[config.mk]
export PLATFORM = ihp-sg13g2
export DESIGN_NAME = usb_txn_sequencer
export DESIGN_NICKNAME = d
export VERILOG_FILES = /design/src/rtl/usb_txn_sequencer.sv
export SDC_FILE = /design/constraint.sdc
export NUM_CORES = 1
export LEC_CHECK = 0
export BUFFER_PORTS_ARGS = -buffer_cell sg13g2_buf_2
export CAP_MARGIN = 20
export CORE_ASPECT_RATIO = 1.2
export CORE_MARGIN = 22
export CORE_UTILIZATION = 53
export DETAILED_ROUTE_END_ITERATION = 7
export GPL_TIMING_DRIVEN = 0
export PLACE_DENSITY = 0.82
export SLEW_MARGIN = 30
export SYNTH_ARGS = -nofsm -noshare
export SYNTH_HDL_FRONTEND = slang
export SYNTH_SLANG_ARGS = --single-unit
[constraint.sdc]
create_clock -name clk -period 1.65 [get_ports clk]
set_input_delay 0.0825 -clock clk [delete_from_list [all_inputs] [get_ports clk]]
set_output_delay 0.0825 -clock clk [all_outputs]
set_load 0.05 [all_outputs]
[src/rtl/usb_txn_sequencer.sv]
// Host-side USB transaction sequencer: token/data send, receive window, handshake classification, retries, one response per request.
// Latency follows the encoder/decoder handshakes and the device reply; accepts a request only when idle and stalls sends on encoder_ready.
module usb_txn_sequencer #(
    parameter int TIMEOUT   = 255,
    parameter int MAX_RETRY = 8,
    parameter int CNT_W     = 8
) (
    input  logic             clk,
    input  logic             rst_b,
    input  logic             req_valid,
    output logic             req_ready,
    input  logic             req_is_in,
    input  logic [98:0]      req_tok,
    input  logic [98:0]      req_data,
    output logic             rsp_valid,
    output logic [1:0]       rsp_status,
    output logic [98:0]      rsp_pkt,
    output logic [CNT_W-1:0] rsp_attempts,
    output logic [98:0]      pkt_in,
    output logic             pkt_in_avail,
    input  logic             encoder_ready,
    input  logic [98:0]      pkt_out,
    input  logic             pkt_out_avail,
    input  logic             data_good,
    input  logic             decoder_ready,
    output logic             re
);

    localparam logic [7:0]  PID_ACK   = 8'hD2;
    localparam logic [7:0]  PID_NAK   = 8'h5A;
    localparam logic [7:0]  PID_DATA0 = 8'hC3;
    localparam logic [7:0]  PID_DATA1 = 8'h4B;
    localparam logic [98:0] ACK_PKT   = {PID_ACK, 91'b0};

    localparam logic [1:0] ST_OK  = 2'b00;
    localparam logic [1:0] ST_NAK = 2'b01;
    localparam logic [1:0] ST_ERR = 2'b10;

    typedef enum logic [3:0] {
        S_IDLE,
        S_SEND_TOK,
        S_SEND_DATA,
        S_SEND_ACK,
        S_WAIT_LO,
        S_WAIT_HI,
        S_RX_ARM,
        S_RX_WAIT,
        S_FINISH
    } state_t;

    typedef enum logic [1:0] {
        K_TOK,
        K_DATA,
        K_ACK
    } kind_t;

    state_t           r_state;
    state_t           w_state_nx;
    kind_t            r_kind;
    kind_t            w_send_kind;

    logic             r_is_in;
    logic [98:0]      r_tok;
    logic [98:0]      r_data;
    logic [98:0]      r_pkt_in;
    logic             r_pkt_in_avail;
    logic             r_re;
    logic [CNT_W-1:0] r_tmo;
    logic [CNT_W-1:0] r_attempts;
    logic [98:0]      r_rsp_pkt;
    logic [1:0]       r_status;
    logic             r_rsp_vld;

    logic             w_accept;
    logic             w_send;
    logic [98:0]      w_send_pkt;
    logic             w_arm;
    logic             w_capture;
    logic             w_fail;
    logic             w_fail_nak;
    logic             w_retry;
    logic             w_finish;
    logic [1:0]       w_fin_status;
    logic [7:0]       w_pid;
    logic [CNT_W-1:0] w_tmo_inc;
    logic             w_tmo_hit;

    assign w_pid     = pkt_out[98:91];
    assign w_tmo_inc = r_tmo + CNT_W'(1);
    // A packet arriving on the expiry cycle takes priority over the timeout.
    assign w_tmo_hit = (w_tmo_inc == CNT_W'(TIMEOUT));

    always_ff @(posedge clk or negedge rst_b) begin
        if (!rst_b) begin
            r_state <= S_IDLE;
        end else begin
            r_state <= w_state_nx;
        end
    end

    always_comb begin
        w_state_nx   = r_state;
        w_accept     = 1'b0;
        w_send       = 1'b0;
        w_send_pkt   = '0;
        w_send_kind  = r_kind;
        w_arm        = 1'b0;
        w_capture    = 1'b0;
        w_fail       = 1'b0;
        w_fail_nak   = 1'b0;
        w_retry      = 1'b0;
        w_finish     = 1'b0;
        w_fin_status = ST_OK;

        case (r_state)
            S_IDLE: begin
                if (req_valid) begin
                    w_accept   = 1'b1;
                    w_state_nx = S_SEND_TOK;
                end
            end
            S_SEND_TOK: begin
                if (encoder_ready) begin
                    w_send      = 1'b1;
                    w_send_pkt  = r_tok;
                    w_send_kind = K_TOK;
                    w_state_nx  = S_WAIT_LO;
                end
            end
            S_SEND_DATA: begin
                if (encoder_ready) begin
                    w_send      = 1'b1;
                    w_send_pkt  = r_data;
                    w_send_kind = K_DATA;
                    w_state_nx  = S_WAIT_LO;
                end
            end
            S_SEND_ACK: begin
                if (encoder_ready) begin
                    w_send      = 1'b1;
                    w_send_pkt  = ACK_PKT;
                    w_send_kind = K_ACK;
                    w_state_nx  = S_WAIT_LO;
                end
            end
            S_WAIT_LO: begin
                if (!encoder_ready) begin
                    w_state_nx = S_WAIT_HI;
                end
            end
            S_WAIT_HI: begin
                if (encoder_ready) begin
                    case (r_kind)
                        K_TOK:   w_state_nx = r_is_in ? S_RX_ARM : S_SEND_DATA;
                        K_DATA:  w_state_nx = S_RX_ARM;
                        K_ACK: begin
                            w_state_nx = S_FINISH;
                            w_finish   = 1'b1;
                        end
                        default: w_state_nx = S_IDLE;
                    endcase
                end
            end
            S_RX_ARM: begin
                if (decoder_ready) begin
                    w_arm      = 1'b1;
                    w_state_nx = S_RX_WAIT;
                end
            end
            S_RX_WAIT: begin
                if (pkt_out_avail) begin
                    if (!data_good) begin
                        w_fail = 1'b1;
                    end else if (!r_is_in) begin
                        if (w_pid == PID_ACK) begin
                            w_state_nx = S_FINISH;
                            w_finish   = 1'b1;
                        end else begin
                            w_fail     = 1'b1;
                            w_fail_nak = (w_pid == PID_NAK);
                        end
                    end else begin
                        if (w_pid == PID_DATA0 || w_pid == PID_DATA1) begin
                            w_capture  = 1'b1;
                            w_state_nx = S_SEND_ACK;
                        end else begin
                            w_fail     = 1'b1;
                            w_fail_nak = (w_pid == PID_NAK);
                        end
                    end
                end else if (w_tmo_hit) begin
                    w_fail = 1'b1;
                end

                // The status on exhaustion reflects only the final failed attempt.
                if (w_fail) begin
                    if (r_attempts < CNT_W'(MAX_RETRY)) begin
                        w_retry    = 1'b1;
                        w_state_nx = S_SEND_TOK;
                    end else begin
                        w_finish     = 1'b1;
                        w_fin_status = w_fail_nak ? ST_NAK : ST_ERR;
                        w_state_nx   = S_FINISH;
                    end
                end
            end
            S_FINISH: begin
                w_state_nx = S_IDLE;
            end
            default: begin
                w_state_nx = S_IDLE;
            end
        endcase
    end

    always_ff @(posedge clk or negedge rst_b) begin
        if (!rst_b) begin
            r_is_in        <= 1'b0;
            r_tok          <= '0;
            r_data         <= '0;
            r_kind         <= K_TOK;
            r_pkt_in       <= '0;
            r_pkt_in_avail <= 1'b0;
            r_re           <= 1'b0;
            r_tmo          <= '0;
            r_attempts     <= '0;
            r_rsp_pkt      <= '0;
            r_status       <= ST_OK;
            r_rsp_vld      <= 1'b0;
        end else begin
            r_pkt_in_avail <= w_send;
            r_re           <= (w_state_nx == S_RX_WAIT);
            r_rsp_vld      <= (w_state_nx == S_FINISH);

            if (w_accept) begin
                r_is_in    <= req_is_in;
                r_tok      <= req_tok;
                r_data     <= req_data;
                r_attempts <= CNT_W'(1);
                r_rsp_pkt  <= '0;
                r_status   <= ST_OK;
            end

            if (w_send) begin
                r_pkt_in <= w_send_pkt;
                r_kind   <= w_send_kind;
            end

            if (w_arm) begin
                r_tmo <= '0;
            end else if (r_state == S_RX_WAIT) begin
                r_tmo <= w_tmo_inc;
            end

            if (w_retry) begin
                r_attempts <= r_attempts + CNT_W'(1);
                r_rsp_pkt  <= '0;
            end

            if (w_capture) begin
                r_rsp_pkt <= pkt_out;
            end

            if (w_finish) begin
                r_status <= w_fin_status;
            end
        end
    end

    assign req_ready    = (r_state == S_IDLE);
    assign rsp_valid    = r_rsp_vld;
    assign rsp_status   = r_status;
    assign rsp_pkt      = r_rsp_pkt;
    assign rsp_attempts = r_attempts;
    assign pkt_in       = r_pkt_in;
    assign pkt_in_avail = r_pkt_in_avail;
    assign re           = r_re;

    // Transmit and receive windows are mutually exclusive on the shared line.
    a_no_tx_during_rx: assert property (@(posedge clk) disable iff (!rst_b) !(r_pkt_in_avail && r_re));

endmodule

==> impl_metrics.csv, run 1 <==
group,metric,value,unit
clocking,clockBufferDepth,3,
pwr,switching_share,0.279,
synthesis,synthMuxAreaShare,0.110,
cells_and_area,area_growth_syn_to_layout,43.8,%
pwr,p_leak,1380,nW
drt,dr.pass1.iters,5,
synthesis,synth_comb_area_leader,"compound AO/OA/AOI/OAI gates",
synthesis,synthCells,1537,
floorplan,fp.dieH,316,um
timing,fin_ws,0.0638,ns
timing,timing.final.crit_period,1.59,ns
worst_setup_path,crit_path_frequent_cell,"buf_4",
clocking,cts-buffers-inserted,61,
pwr,clkPwrFrac,0.207,
placement,io_buffers,508,
timing,finalMaxSlewViolations,0,
clocking,clockRootBuffer,"buf_8",
timing,slew_headroom,0.875,
global_routing,grt_pass1_vias,17703,
worst_setup_path,rr_worst_depth,12,
pwr,power.total,0.0404,W
synthesis,synth.most_common_cell,"dfrbpq_1",
synthesis,synth_warnings,1,
timing,finalSetupViolCount,0,
timing,worstMarginPinSlew,0.314,ns
timing,finClkSkew,0.0166,ns
floorplan,io_pins,517,
worst_setup_path,slowest_delay,0.20,ns
clocking,insertion_delay,0.35,ns
pwr,switchingPower,0.0113,W
flow_run,cap_viol_max_count,0,
drt,ant_nets,0,
global_routing,track_usage,0.161,
worst_setup_path,crit_type,"reg2reg",
pwr,p_int,0.0291,W
drt,routed_wl,109,mm
worst_setup_path,crit_chain,"buf_4, buf_4, nand2b_1, nor3_2, nand3_1, buf_4, buf_4, buf_4, buf_1, buf_2, nand2_1, o21ai_1",
synthesis,syn_avg_cell_area,21.2,um2
worst_setup_path,cp-startpoint,"rsp_valid$_DFF_PN0_",
cells_and_area,drive_gt1_frac,0.281,
global_routing,gr-total-overflow,0,
synthesis,synth-seq-cells,414,
timing,hold_violations,0,
status,status,"completed",
synthesis,ys_top_cells_by_count,"414 x dfrbpq_1, 208 x o21ai_1, 202 x nand2_1",
pwr,ir_drop,0.0169,V
clocking,cts_tree,"built",
timing,drv_fanout,0,
global_routing,antenna_found_initial,0,
floorplan,dieArea,0.0854,mm2
placement,gp_congestion,0.599,
synthesis,synth_seq_area_share,0.622,
placement,place_area,0.0386,mm2
synthesis,synth_area,0.0326,mm2
drt,drc_errors,0,
worst_setup_path,path_delay_family,"buffers and inverters",
global_routing,grt_max_degree,9,
cells_and_area,stdcell_area,0.0469,mm2
placement,dp_slack,-0.636,ns
timing,hold_slack,0.0548,ns
synthesis,synth_compound_area_frac,0.128,
worst_setup_path,endpoint,"rsp_pkt[29]$_DFFE_PN0P_",
placement,hpwl,71.8,mm
worst_setup_path,required,1.86,ns
worst_setup_path,regToRegEndpoint,"rsp_pkt[29]$_DFFE_PN0P_",
pwr,comb_power_share,0.292,
drt,first_iter_violations,1629,
worst_setup_path,cp.depth,12,
worst_hold_path,hold_class,"in2reg",
worst_setup_path,reg2reg_setup_slack,0.06,ns
worst_setup_path,crit_buf_inv,7,
timing,fin_tns_setup,0,ns
floorplan,tapCellCount,0,
worst_setup_path,startpoint_type,"flip-flop",
drt,wl_per_cell,41.7,um
synthesis,synth.area.top_cells,"dfrbpq_1 62%, mux2_1 11%, a22oi_1 6.4%, o21ai_1 5.8%, nand2_1 4.5%",
worst_setup_path,end_kind,"flip-flop",
synthesis,synthFlopType,"dfrbpq_1",
cells_and_area,antennaDiodeCount,0,
clocking,cts.sinks,414,
worst_setup_path,critPathArrivalTime,1.79,ns
synthesis,synthSimpleGateAreaFrac,0.0874,
drt,vias,18015,
pwr,sequentialPowerShare,0.501,
timing,fmax,630,MHz
worst_setup_path,path_max_fanout,8,
clocking,cts.htree.levels,3,
synthesis,synthXorXnorAreaFrac,0.00312,
synthesis,ys_types,33,
synthesis,netlist.area_leader.share,0.622,
synthesis,yosysTopAreaCell,"dfrbpq_1",
clocking,cts.clk_slew.worst_paths,0.03,ns
floorplan,coreArea,0.0607,mm2
floorplan,start_util,0.537,
drt,via_per_inst,6.90,
pwr,power_density,862,mW/mm2
cells_and_area,nets,2911,
global_routing,grt_pass1_wl,153,mm
worst_setup_path,crit_slowest_cell,"dfrbpq_2",
floorplan,die_w,270,um
floorplan,row_count,71,
timing,min_period_over_period,0.961,
worst_setup_path,r2r_start,"rsp_valid$_DFF_PN0_",
[stage by stage]
stage               instances   util
floorplan                1543      -
global placement         2051  0.614
detailed placement       2242  0.637
CTS                      2604  0.765
global route             2609  0.773
finish                   2609  0.773
[cell usage in the layout, fill, tap and decap left out, types with 4 or more instances in the layout]
cell and instances:
a21o_1 4, a21oi_1 5, a221oi_1 5, a22oi_1 193
and2_1 74, and3_1 4, and4_1 4, buf_1 196
buf_16 58, buf_2 567, buf_4 46, buf_8 45
dfrbpq_1 413, dlygate4sd3_1 293, inv_1 13, mux2_1 198
nand2_1 197, nand2_2 6, nand2b_1 6, nand3_1 7
nand4_1 5, nor2_1 16, nor2b_1 4, nor3_1 5
o21ai_1 208, or2_1 5, tielo 7, xor2_1 4
[worst min path at each step]
stage	startpoint	to	slack, ns	cells past startpoint
2_1_floorplan	rst_b	pkt_in[0]$_DFFE_PN0P_	0.18	0
3_3_place_gp	pkt_out[87]	rsp_pkt[87]$_DFFE_PN0P_	0.24	3
3_5_place_dp	pkt_out[81]	rsp_pkt[81]$_DFFE_PN0P_	0.25	3
4_1_cts	pkt_out[95]	rsp_status[0]$_DFFE_PN0P_	0.001	5
5_1_grt	decoder_ready	r_tmo[7]$_DFFE_PN0P_	0.01	4
6_report	decoder_ready	r_tmo[7]$_DFFE_PN0P_	0.05	4
[routing by layer]
metal	wire [um]	global-route usage	vias up
Metal3	42600	0.220	1099
Metal4	10200	0.0259	12
Metal1	-	-	7957
Metal5	65	0	-
Metal2	55900	0.422	8947
[sequential cells by signal, summed over array words and instances, names as in the netlist, 2 cells and up]
name and count:
r_tmo 8, rsp_attempts 4, rsp_status 2, r_data 99, r_state 3, rsp_pkt 94, r_tok 99, pkt_in 99
r_kind 2
[area by class of cell]
class | instances | area (um2)
tie | 7 | 50.8
buffer | 139 | 1590
multi-input combinational | 968 | 10800
timing repair buffer | 1001 | 11400
clock buffer | 65 | 2750
sequential | 414 | 20300
clock inverter | 1 | 7.26
fill | 2050 | 13800
inverter | 14 | 78.0
[cell families after synthesis]
| family | Yosys count |
|---|---|
| other cells | 1 |
| simple gates | 347 |
| buf+inv | 154 |
| mux | 198 |
| xor+xnor | 7 |
| flops | 414 |
| compound gates | 416 |
[power by group through the flow]
| stage | combinational, W | clock (W) | sequential [W] |
|---|---|---|---|
| finish | 0.0118 | 0.00836 | 0.0203 |
| global route | 0.0125 | 0.00862 | 0.0204 |
| CTS | 0.0111 | 0.00821 | 0.0200 |
| detailed placement | 0.0104 | 0 | 0.0201 |
| global placement | 0.00964 | 0 | 0.0202 |
| floorplan | 0.00543 | 0 | 0.0213 |
[tightest hold or removal path, stage by stage]
cell and delay [ns]:
buf_2 0.06, and3_1 0.10, buf_1 0.08, nor2_1 0.04
[what timing repair did]
| item | in CTS | in global routing |
|---|---|---|
| setup buffers | 4 | 5 |
| hold buffers | 292 | 1 |
| endpoints found under the hold margin | 292 | 1 |
| pin swaps | 5 | 13 |
| gates resized for setup | 78 | 71 |
| setup endpoints to repair | 366 | 310 |
No activity file was read; power rests on OpenSTA's default activity.
==> run 2: changes to the inputs <==
--- a/config.mk
+++ b/config.mk
@@ -9,10 +9,10 @@
 export CAP_MARGIN = 20
 export CORE_ASPECT_RATIO = 1.2
 export CORE_MARGIN = 22
-export CORE_UTILIZATION = 53
+export CORE_UTILIZATION = 57
 export DETAILED_ROUTE_END_ITERATION = 7
 export GPL_TIMING_DRIVEN = 0
-export PLACE_DENSITY = 0.82
+export PLACE_DENSITY = 0.87
 export SLEW_MARGIN = 30
 export SYNTH_ARGS = -nofsm -noshare
 export SYNTH_HDL_FRONTEND = slang
==> constraint.sdc (replaced) <==
create_clock -name clk -period 2 [get_ports clk]
set_input_delay 0.1 -clock clk [delete_from_list [all_inputs] [get_ports clk]]
set_output_delay 0.1 -clock clk [all_outputs]
set_load 0.05 [all_outputs]
==> impl_metrics.csv, run 2 (synthesis gave the netlist of run 1 again) <==
group,metric,value,unit
status,status,"completed",
drt,vias,19543,
worst_setup_path,path_max_fanout,8,
global_routing,gr-total-overflow,0,
global_routing,grt_max_degree,9,
floorplan,start_util,0.574,
pwr,power_density,732,mW/mm2
worst_setup_path,startpoint_type,"flip-flop",
floorplan,die_w,262,um
timing,min_period_over_period,0.977,
worst_setup_path,slowest_delay,0.27,ns
drt,ant_nets,0,
worst_setup_path,crit_chain,"buf_4, buf_2, nor4_2, and2_1, buf_2, buf_8, buf_2, buf_2, buf_1, mux2_1",
timing,worstMarginPinSlew,0.340,ns
clocking,cts_tree,"built",
timing,finalSetupViolCount,0,
cells_and_area,drive_gt1_frac,0.260,
timing,drv_fanout,0,
worst_setup_path,crit_type,"reg2reg",
worst_setup_path,r2r_start,"rsp_valid$_DFF_PN0_",
cells_and_area,fillers,1702,
worst_setup_path,crit_slowest_cell,"buf_1",
timing,slew_headroom,0.865,
clocking,clockBufferDepth,3,
clocking,cts.sinks,414,
cells_and_area,area_growth_syn_to_layout,42.1,%
worst_setup_path,required,2.21,ns
floorplan,row_count,69,
floorplan,tapCellCount,0,
clocking,cts.htree.levels,3,
cells_and_area,most-common-layout-cells,"556 x buf_2, 414 x dfrbpq_1, 292 x dlygate4sd3_1",
global_routing,grt_pass1_wl,165,mm
drt,drc_errors,0,
floorplan,coreArea,0.0568,mm2
pwr,ir_drop,0.0151,V
worst_setup_path,rr_worst_depth,10,
pwr,p_leak,1180,nW
placement,dp_slack,-0.383,ns
placement,gp_congestion,0.617,
worst_hold_path,min_to,"rsp_status[0]$_DFFE_PN0P_",
drt,via_per_inst,7.50,
cells_and_area,mostFrequentLayoutCell,"buf_2",
cells_and_area,nets,2908,
worst_setup_path,crit_path_frequent_cell,"buf_2",
drt,wl_per_cell,46.4,um
global_routing,grt_pass1_vias,18174,
drt,dr.pass1.iters,5,
clocking,cts-buffers-inserted,61,
timing,timing.final.crit_period,1.95,ns
timing,fin_ws,0.0459,ns
cells_and_area,antennaDiodeCount,0,
global_routing,antenna_found_initial,0,
timing,fmax,512,MHz
floorplan,fp.dieH,306,um
worst_setup_path,critPathArrivalTime,2.17,ns
cells_and_area,stdcell_area,0.0463,mm2
worst_setup_path,regToRegEndpoint,"r_data[75]$_DFFE_PN0P_",
placement,hpwl,72.3,mm
worst_setup_path,end_kind,"flip-flop",
timing,finalMaxSlewViolations,0,
worst_hold_path,hold_path_depth,5,
clocking,clockRootBuffer,"buf_8",
global_routing,track_usage,0.188,
clocking,cts.clk_slew.worst_paths,0.03,ns
floorplan,io_pins,517,
worst_hold_path,hp-start,"pkt_out[95]",
worst_hold_path,hold_class,"in2reg",
timing,finClkSkew,0.0169,ns
flow_run,cap_viol_max_count,0,
placement,place_area,0.0386,mm2
floorplan,dieArea,0.0803,mm2
drt,routed_wl,121,mm
worst_setup_path,reg2reg_setup_slack,0.05,ns
placement,io_buffers,508,
drt,first_iter_violations,2349,
clocking,insertion_delay,0.35,ns
timing,hold_violations,0,
run 2: cell count changes in the layout (fill, tap and decap cells not counted), moves of 2 or more:
| cell | before | now |
|---|---|---|
| nand2_1 | 197 | 199 |
| buf_16 | 58 | 56 |
| nand2_2 | 6 | 4 |
| buf_4 | 46 | 27 |
| buf_8 | 45 | 28 |
| buf_2 | 567 | 556 |
| buf_1 | 196 | 243 |
run 2: how the worst max path moves through the flow:
stage	startpoint	to	cells past startpoint	slack [ns]
2_1_floorplan	rsp_valid$_DFF_PN0_	r_tok[92]$_DFFE_PN0P_	7	0.33
3_3_place_gp	rst_b	rsp_pkt[29]$_DFFE_PN0P_	1	-3.14
3_5_place_dp	r_state[0]$_DFF_PN0_	rsp_pkt[88]$_DFFE_PN0P_	14	-0.38
4_1_cts	rsp_valid$_DFF_PN0_	pkt_in[75]$_DFFE_PN0P_	11	0.004
5_1_grt	rsp_valid$_DFF_PN0_	r_data[75]$_DFFE_PN0P_	10	-0.03
6_report	rsp_valid$_DFF_PN0_	r_data[75]$_DFFE_PN0P_	10	0.05
run 2: worst max-delay path: cells and delay by family (launching register included):
family	cells	cell delay, ns
buf+inv	7	1.03
flops	1	0.19
mux	1	0.25
simple gates	2	0.36
run 2: cell type report:
class | instances | area (um2) | share of cell area
Sequential cell | 414 | 20300 | 0.438
Timing Repair Buffer | 997 | 10900 | 0.235
Multi-Input combinational cell | 968 | 10700 | 0.232
Clock buffer | 65 | 2750 | 0.0594
Buffer | 140 | 1520 | 0.0329
Inverter | 14 | 78.0 | 0.00168
Tie cell | 7 | 50.8 | 0.00110
Clock inverter | 1 | 7.26 | 0.000157
run 2: timing repair:
action,CTS,global route
pin swaps,1,3
setup buffers,1,5
hold buffers,292,0
gates cloned,0,0
resized for setup,12,28
hold endpoints to repair,293,0
endpoints found under the setup margin,195,228
run 2: where the power goes:
group	internal (W)	switching (W)	total [W]
sequential	0.0153	0.00160	0.0169
combinational	0.00410	0.00587	0.00997
clock	0.00437	0.00264	0.00701
total	0.0238	0.0101	0.0339
run 2: layer usage:
metal / vias up / part of all wire / wire [um] / track usage
Metal5: - / 0.0028 / 334 / 0.000387
Metal4: 43 / 0.17 / 20000 / 0.0605
Metal3: 2002 / 0.36 / 44100 / 0.237
Metal2: 9533 / 0.47 / 56600 / 0.490
Metal1: 7965 / - / - / -
run 2: metrics by stage:
step	hold WS [ns]	total power [W]	instances	util	setup TNS, ns
after CTS	0.0332	0.0324	2601	0.813	0
final	0.0652	0.0339	2606	0.815	0
after detailed placement	0.265	0.0252	2242	0.680	-21.42
after global placement	0.259	0.0245	2051	0.655	-1231.75
after global routing	0.0314	0.0347	2606	0.815	-0.190
after floorplan	0.196	0.0221	1543	-	0
==> run 3: changes to the inputs <==
--- a/config.mk
+++ b/config.mk
@@ -7,12 +7,14 @@
 export LEC_CHECK = 0
 export BUFFER_PORTS_ARGS = -buffer_cell sg13g2_buf_2
 export CAP_MARGIN = 20
+export CELL_PAD_IN_SITES_DETAIL_PLACEMENT = 0
+export CELL_PAD_IN_SITES_GLOBAL_PLACEMENT = 2
 export CORE_ASPECT_RATIO = 1.2
 export CORE_MARGIN = 22
-export CORE_UTILIZATION = 57
+export CORE_UTILIZATION = 39
 export DETAILED_ROUTE_END_ITERATION = 7
 export GPL_TIMING_DRIVEN = 0
-export PLACE_DENSITY = 0.87
+export PLACE_DENSITY = 0.94
 export SLEW_MARGIN = 30
 export SYNTH_ARGS = -nofsm -noshare
 export SYNTH_HDL_FRONTEND = slang
==> impl_metrics.csv, run 3 (synthesis gave the netlist of run 1 again) <==
group,metric,value,unit
clocking,cts-buffers-inserted,61,
floorplan,fp.dieH,361,um
worst_setup_path,regToRegEndpoint,"rsp_pkt[32]$_DFFE_PN0P_",
worst_setup_path,startpoint_type,"flip-flop",
timing,worstMarginPinSlew,0.323,ns
floorplan,coreArea,0.0827,mm2
pwr,power_density,708,mW/mm2
cells_and_area,most-common-layout-cells,"563 x buf_2, 414 x dfrbpq_1, 292 x dlygate4sd3_1",
timing,hold_violations,0,
worst_setup_path,critPathArrivalTime,2.04,ns
timing,fmax,528,MHz
cells_and_area,stdcell_area,0.0466,mm2
drt,via_per_inst,6.28,
drt,wl_per_cell,38.7,um
timing,slew_headroom,0.871,
worst_setup_path,crit_chain,"buf_4, buf_2, nand2b_1, nor3_2, buf_1, nand3_1, buf_1, buf_2, buf_4, buf_1, buf_1, nand2_1, o21ai_1",
placement,place_area,0.0386,mm2
drt,drc_errors,0,
worst_setup_path,r2r_start,"rsp_valid$_DFF_PN0_",
clocking,cts.htree.levels,3,
global_routing,gr-total-overflow,0,
floorplan,die_w,308,um
drt,dr.pass1.iters,4,
cells_and_area,fillers,4082,
timing,finClkSkew,0.00514,ns
cells_and_area,area_growth_syn_to_layout,42.8,%
worst_hold_path,hold_class,"in2reg",
cells_and_area,antennaDiodeCount,0,
placement,dp_cells,2242,
cells_and_area,stdcell_count,2609,
clocking,cts_tree,"built",
global_routing,antenna_found_initial,0,
timing,finalSetupViolCount,0,
cells_and_area,nets,2911,
floorplan,row_count,83,
worst_setup_path,rr_worst_depth,13,
global_routing,track_usage,0.114,
status,status,"completed",
worst_hold_path,hold_path_depth,5,
drt,routed_wl,101,mm
worst_hold_path,hp-start,"pkt_out[95]",
worst_setup_path,path_max_fanout,8,
cells_and_area,mostFrequentLayoutCell,"buf_2",
worst_setup_path,required,2.14,ns
clocking,cts.clk_slew.worst_paths,0.03,ns
clocking,cts.sinks,414,
timing,timing.final.crit_period,1.89,ns
worst_setup_path,crit_slowest_cell,"buf_1",
flow_run,cap_viol_max_count,0,
timing,min_period_over_period,0.946,
pwr,ir_drop,0.0147,V
global_routing,grt_pass1_wl,144,mm
timing,hold_slack,0.104,ns
floorplan,tapCellCount,0,
worst_setup_path,slowest_delay,0.21,ns
drt,first_iter_violations,909,
clocking,clockRootBuffer,"buf_16",
placement,gp_congestion,0.633,
pwr,p_leak,2720,nW
drt,vias,16382,
global_routing,grt_pass1_vias,17283,
timing,drv_fanout,0,
timing,finalMaxSlewViolations,0,
floorplan,io_pins,517,
timing,rsz0062_at_grt,"no",
timing,fin_tns_setup,0,ns
cells_and_area,seq_area,0.0203,mm2
worst_setup_path,reg2reg_setup_slack,0.11,ns
floorplan,dieArea,0.111,mm2
clocking,clockBufferDepth,3,
drt,ant_nets,0,
global_routing,grt_max_degree,9,
placement,io_buffers,508,
worst_setup_path,end_kind,"flip-flop",
pwr,power.total,0.0330,W
worst_hold_path,min_to,"rsp_status[0]$_DFFE_PN0P_",
clocking,insertion_delay,0.29,ns
cells_and_area,multi_input_area,0.0107,mm2
worst_setup_path,crit_path_frequent_cell,"buf_1",
worst_setup_path,crit_type,"reg2reg",
floorplan,start_util,0.394,
cells_and_area,drive_gt1_frac,0.262,
placement,hpwl,75.1,mm
## run 3: cell count changes in the layout (fill, tap and decap cells not counted), sizes merged
cell  change
buf       +3
## run 3: where the power goes
group	switching [W]	internal [W]
Sequential	0.00122	0.0153
Combinational	0.00506	0.00411
Clock	0.00252	0.00472
## run 3: area by class of cell
type	count	share of cell area
tie	7	0.00109
clock inverter	1	0.000156
clock buffer	65	0.0633
multi-input combinational	968	0.230
sequential	414	0.436
inverter	14	0.00168
buffer	140	0.0327
timing repair buffer	1000	0.235
## run 3: what timing repair did
item	CTS	global route
hold buffers	292	0
setup endpoints to repair	225	205
pin swaps	0	5
hold endpoints to repair	292	0
gates cloned	0	0
setup buffers	0	9
gates resized for setup	22	25
## run 3: how the worst max path moves through the flow
stage / startpoint / endpoint / slack, ns / cells past startpoint
after floorplan: rsp_valid$_DFF_PN0_ / r_tok[92]$_DFFE_PN0P_ / 0.33 / 7
after global placement: rst_b / rsp_pkt[73]$_DFFE_PN0P_ / -3.47 / 1
after detailed placement: r_state[0]$_DFF_PN0_ / rsp_pkt[69]$_DFFE_PN0P_ / -0.53 / 14
after CTS: rsp_valid$_DFF_PN0_ / pkt_in[86]$_DFFE_PN0P_ / 0.009 / 11
after global routing: rsp_valid$_DFF_PN0_ / rsp_pkt[62]$_DFFE_PN0P_ / 0.003 / 13
final: rsp_valid$_DFF_PN0_ / rsp_pkt[32]$_DFFE_PN0P_ / 0.11 / 13
## run 3: layer usage
metal / vias up / wire length (um) / global-route usage
Metal3: 462 / 52500 / 0.211
Metal1: 7946 / - / -
Metal4: 14 / 2450 / 0.00144
Metal2: 7960 / 45800 / 0.248
Metal5: - / 177 / 0
## run 3: critical path: cells and delay by family (launching register included)
family | cells | cell delay, ns
AOI/OAI and AO/OA | 1 | 0.14
and+or+nand+nor | 4 | 0.32
buffers and inverters | 8 | 1.09
DFF | 1 | 0.19
## run 3: metrics by stage
stage / setup WS (ns) / util
after CTS: 0.00881 / 0.561
after global placement: -3.47 / 0.451
after detailed placement: -0.525 / 0.467
final: 0.107 / 0.563
after global routing: 0.00323 / 0.563
after floorplan: 0.329 / -
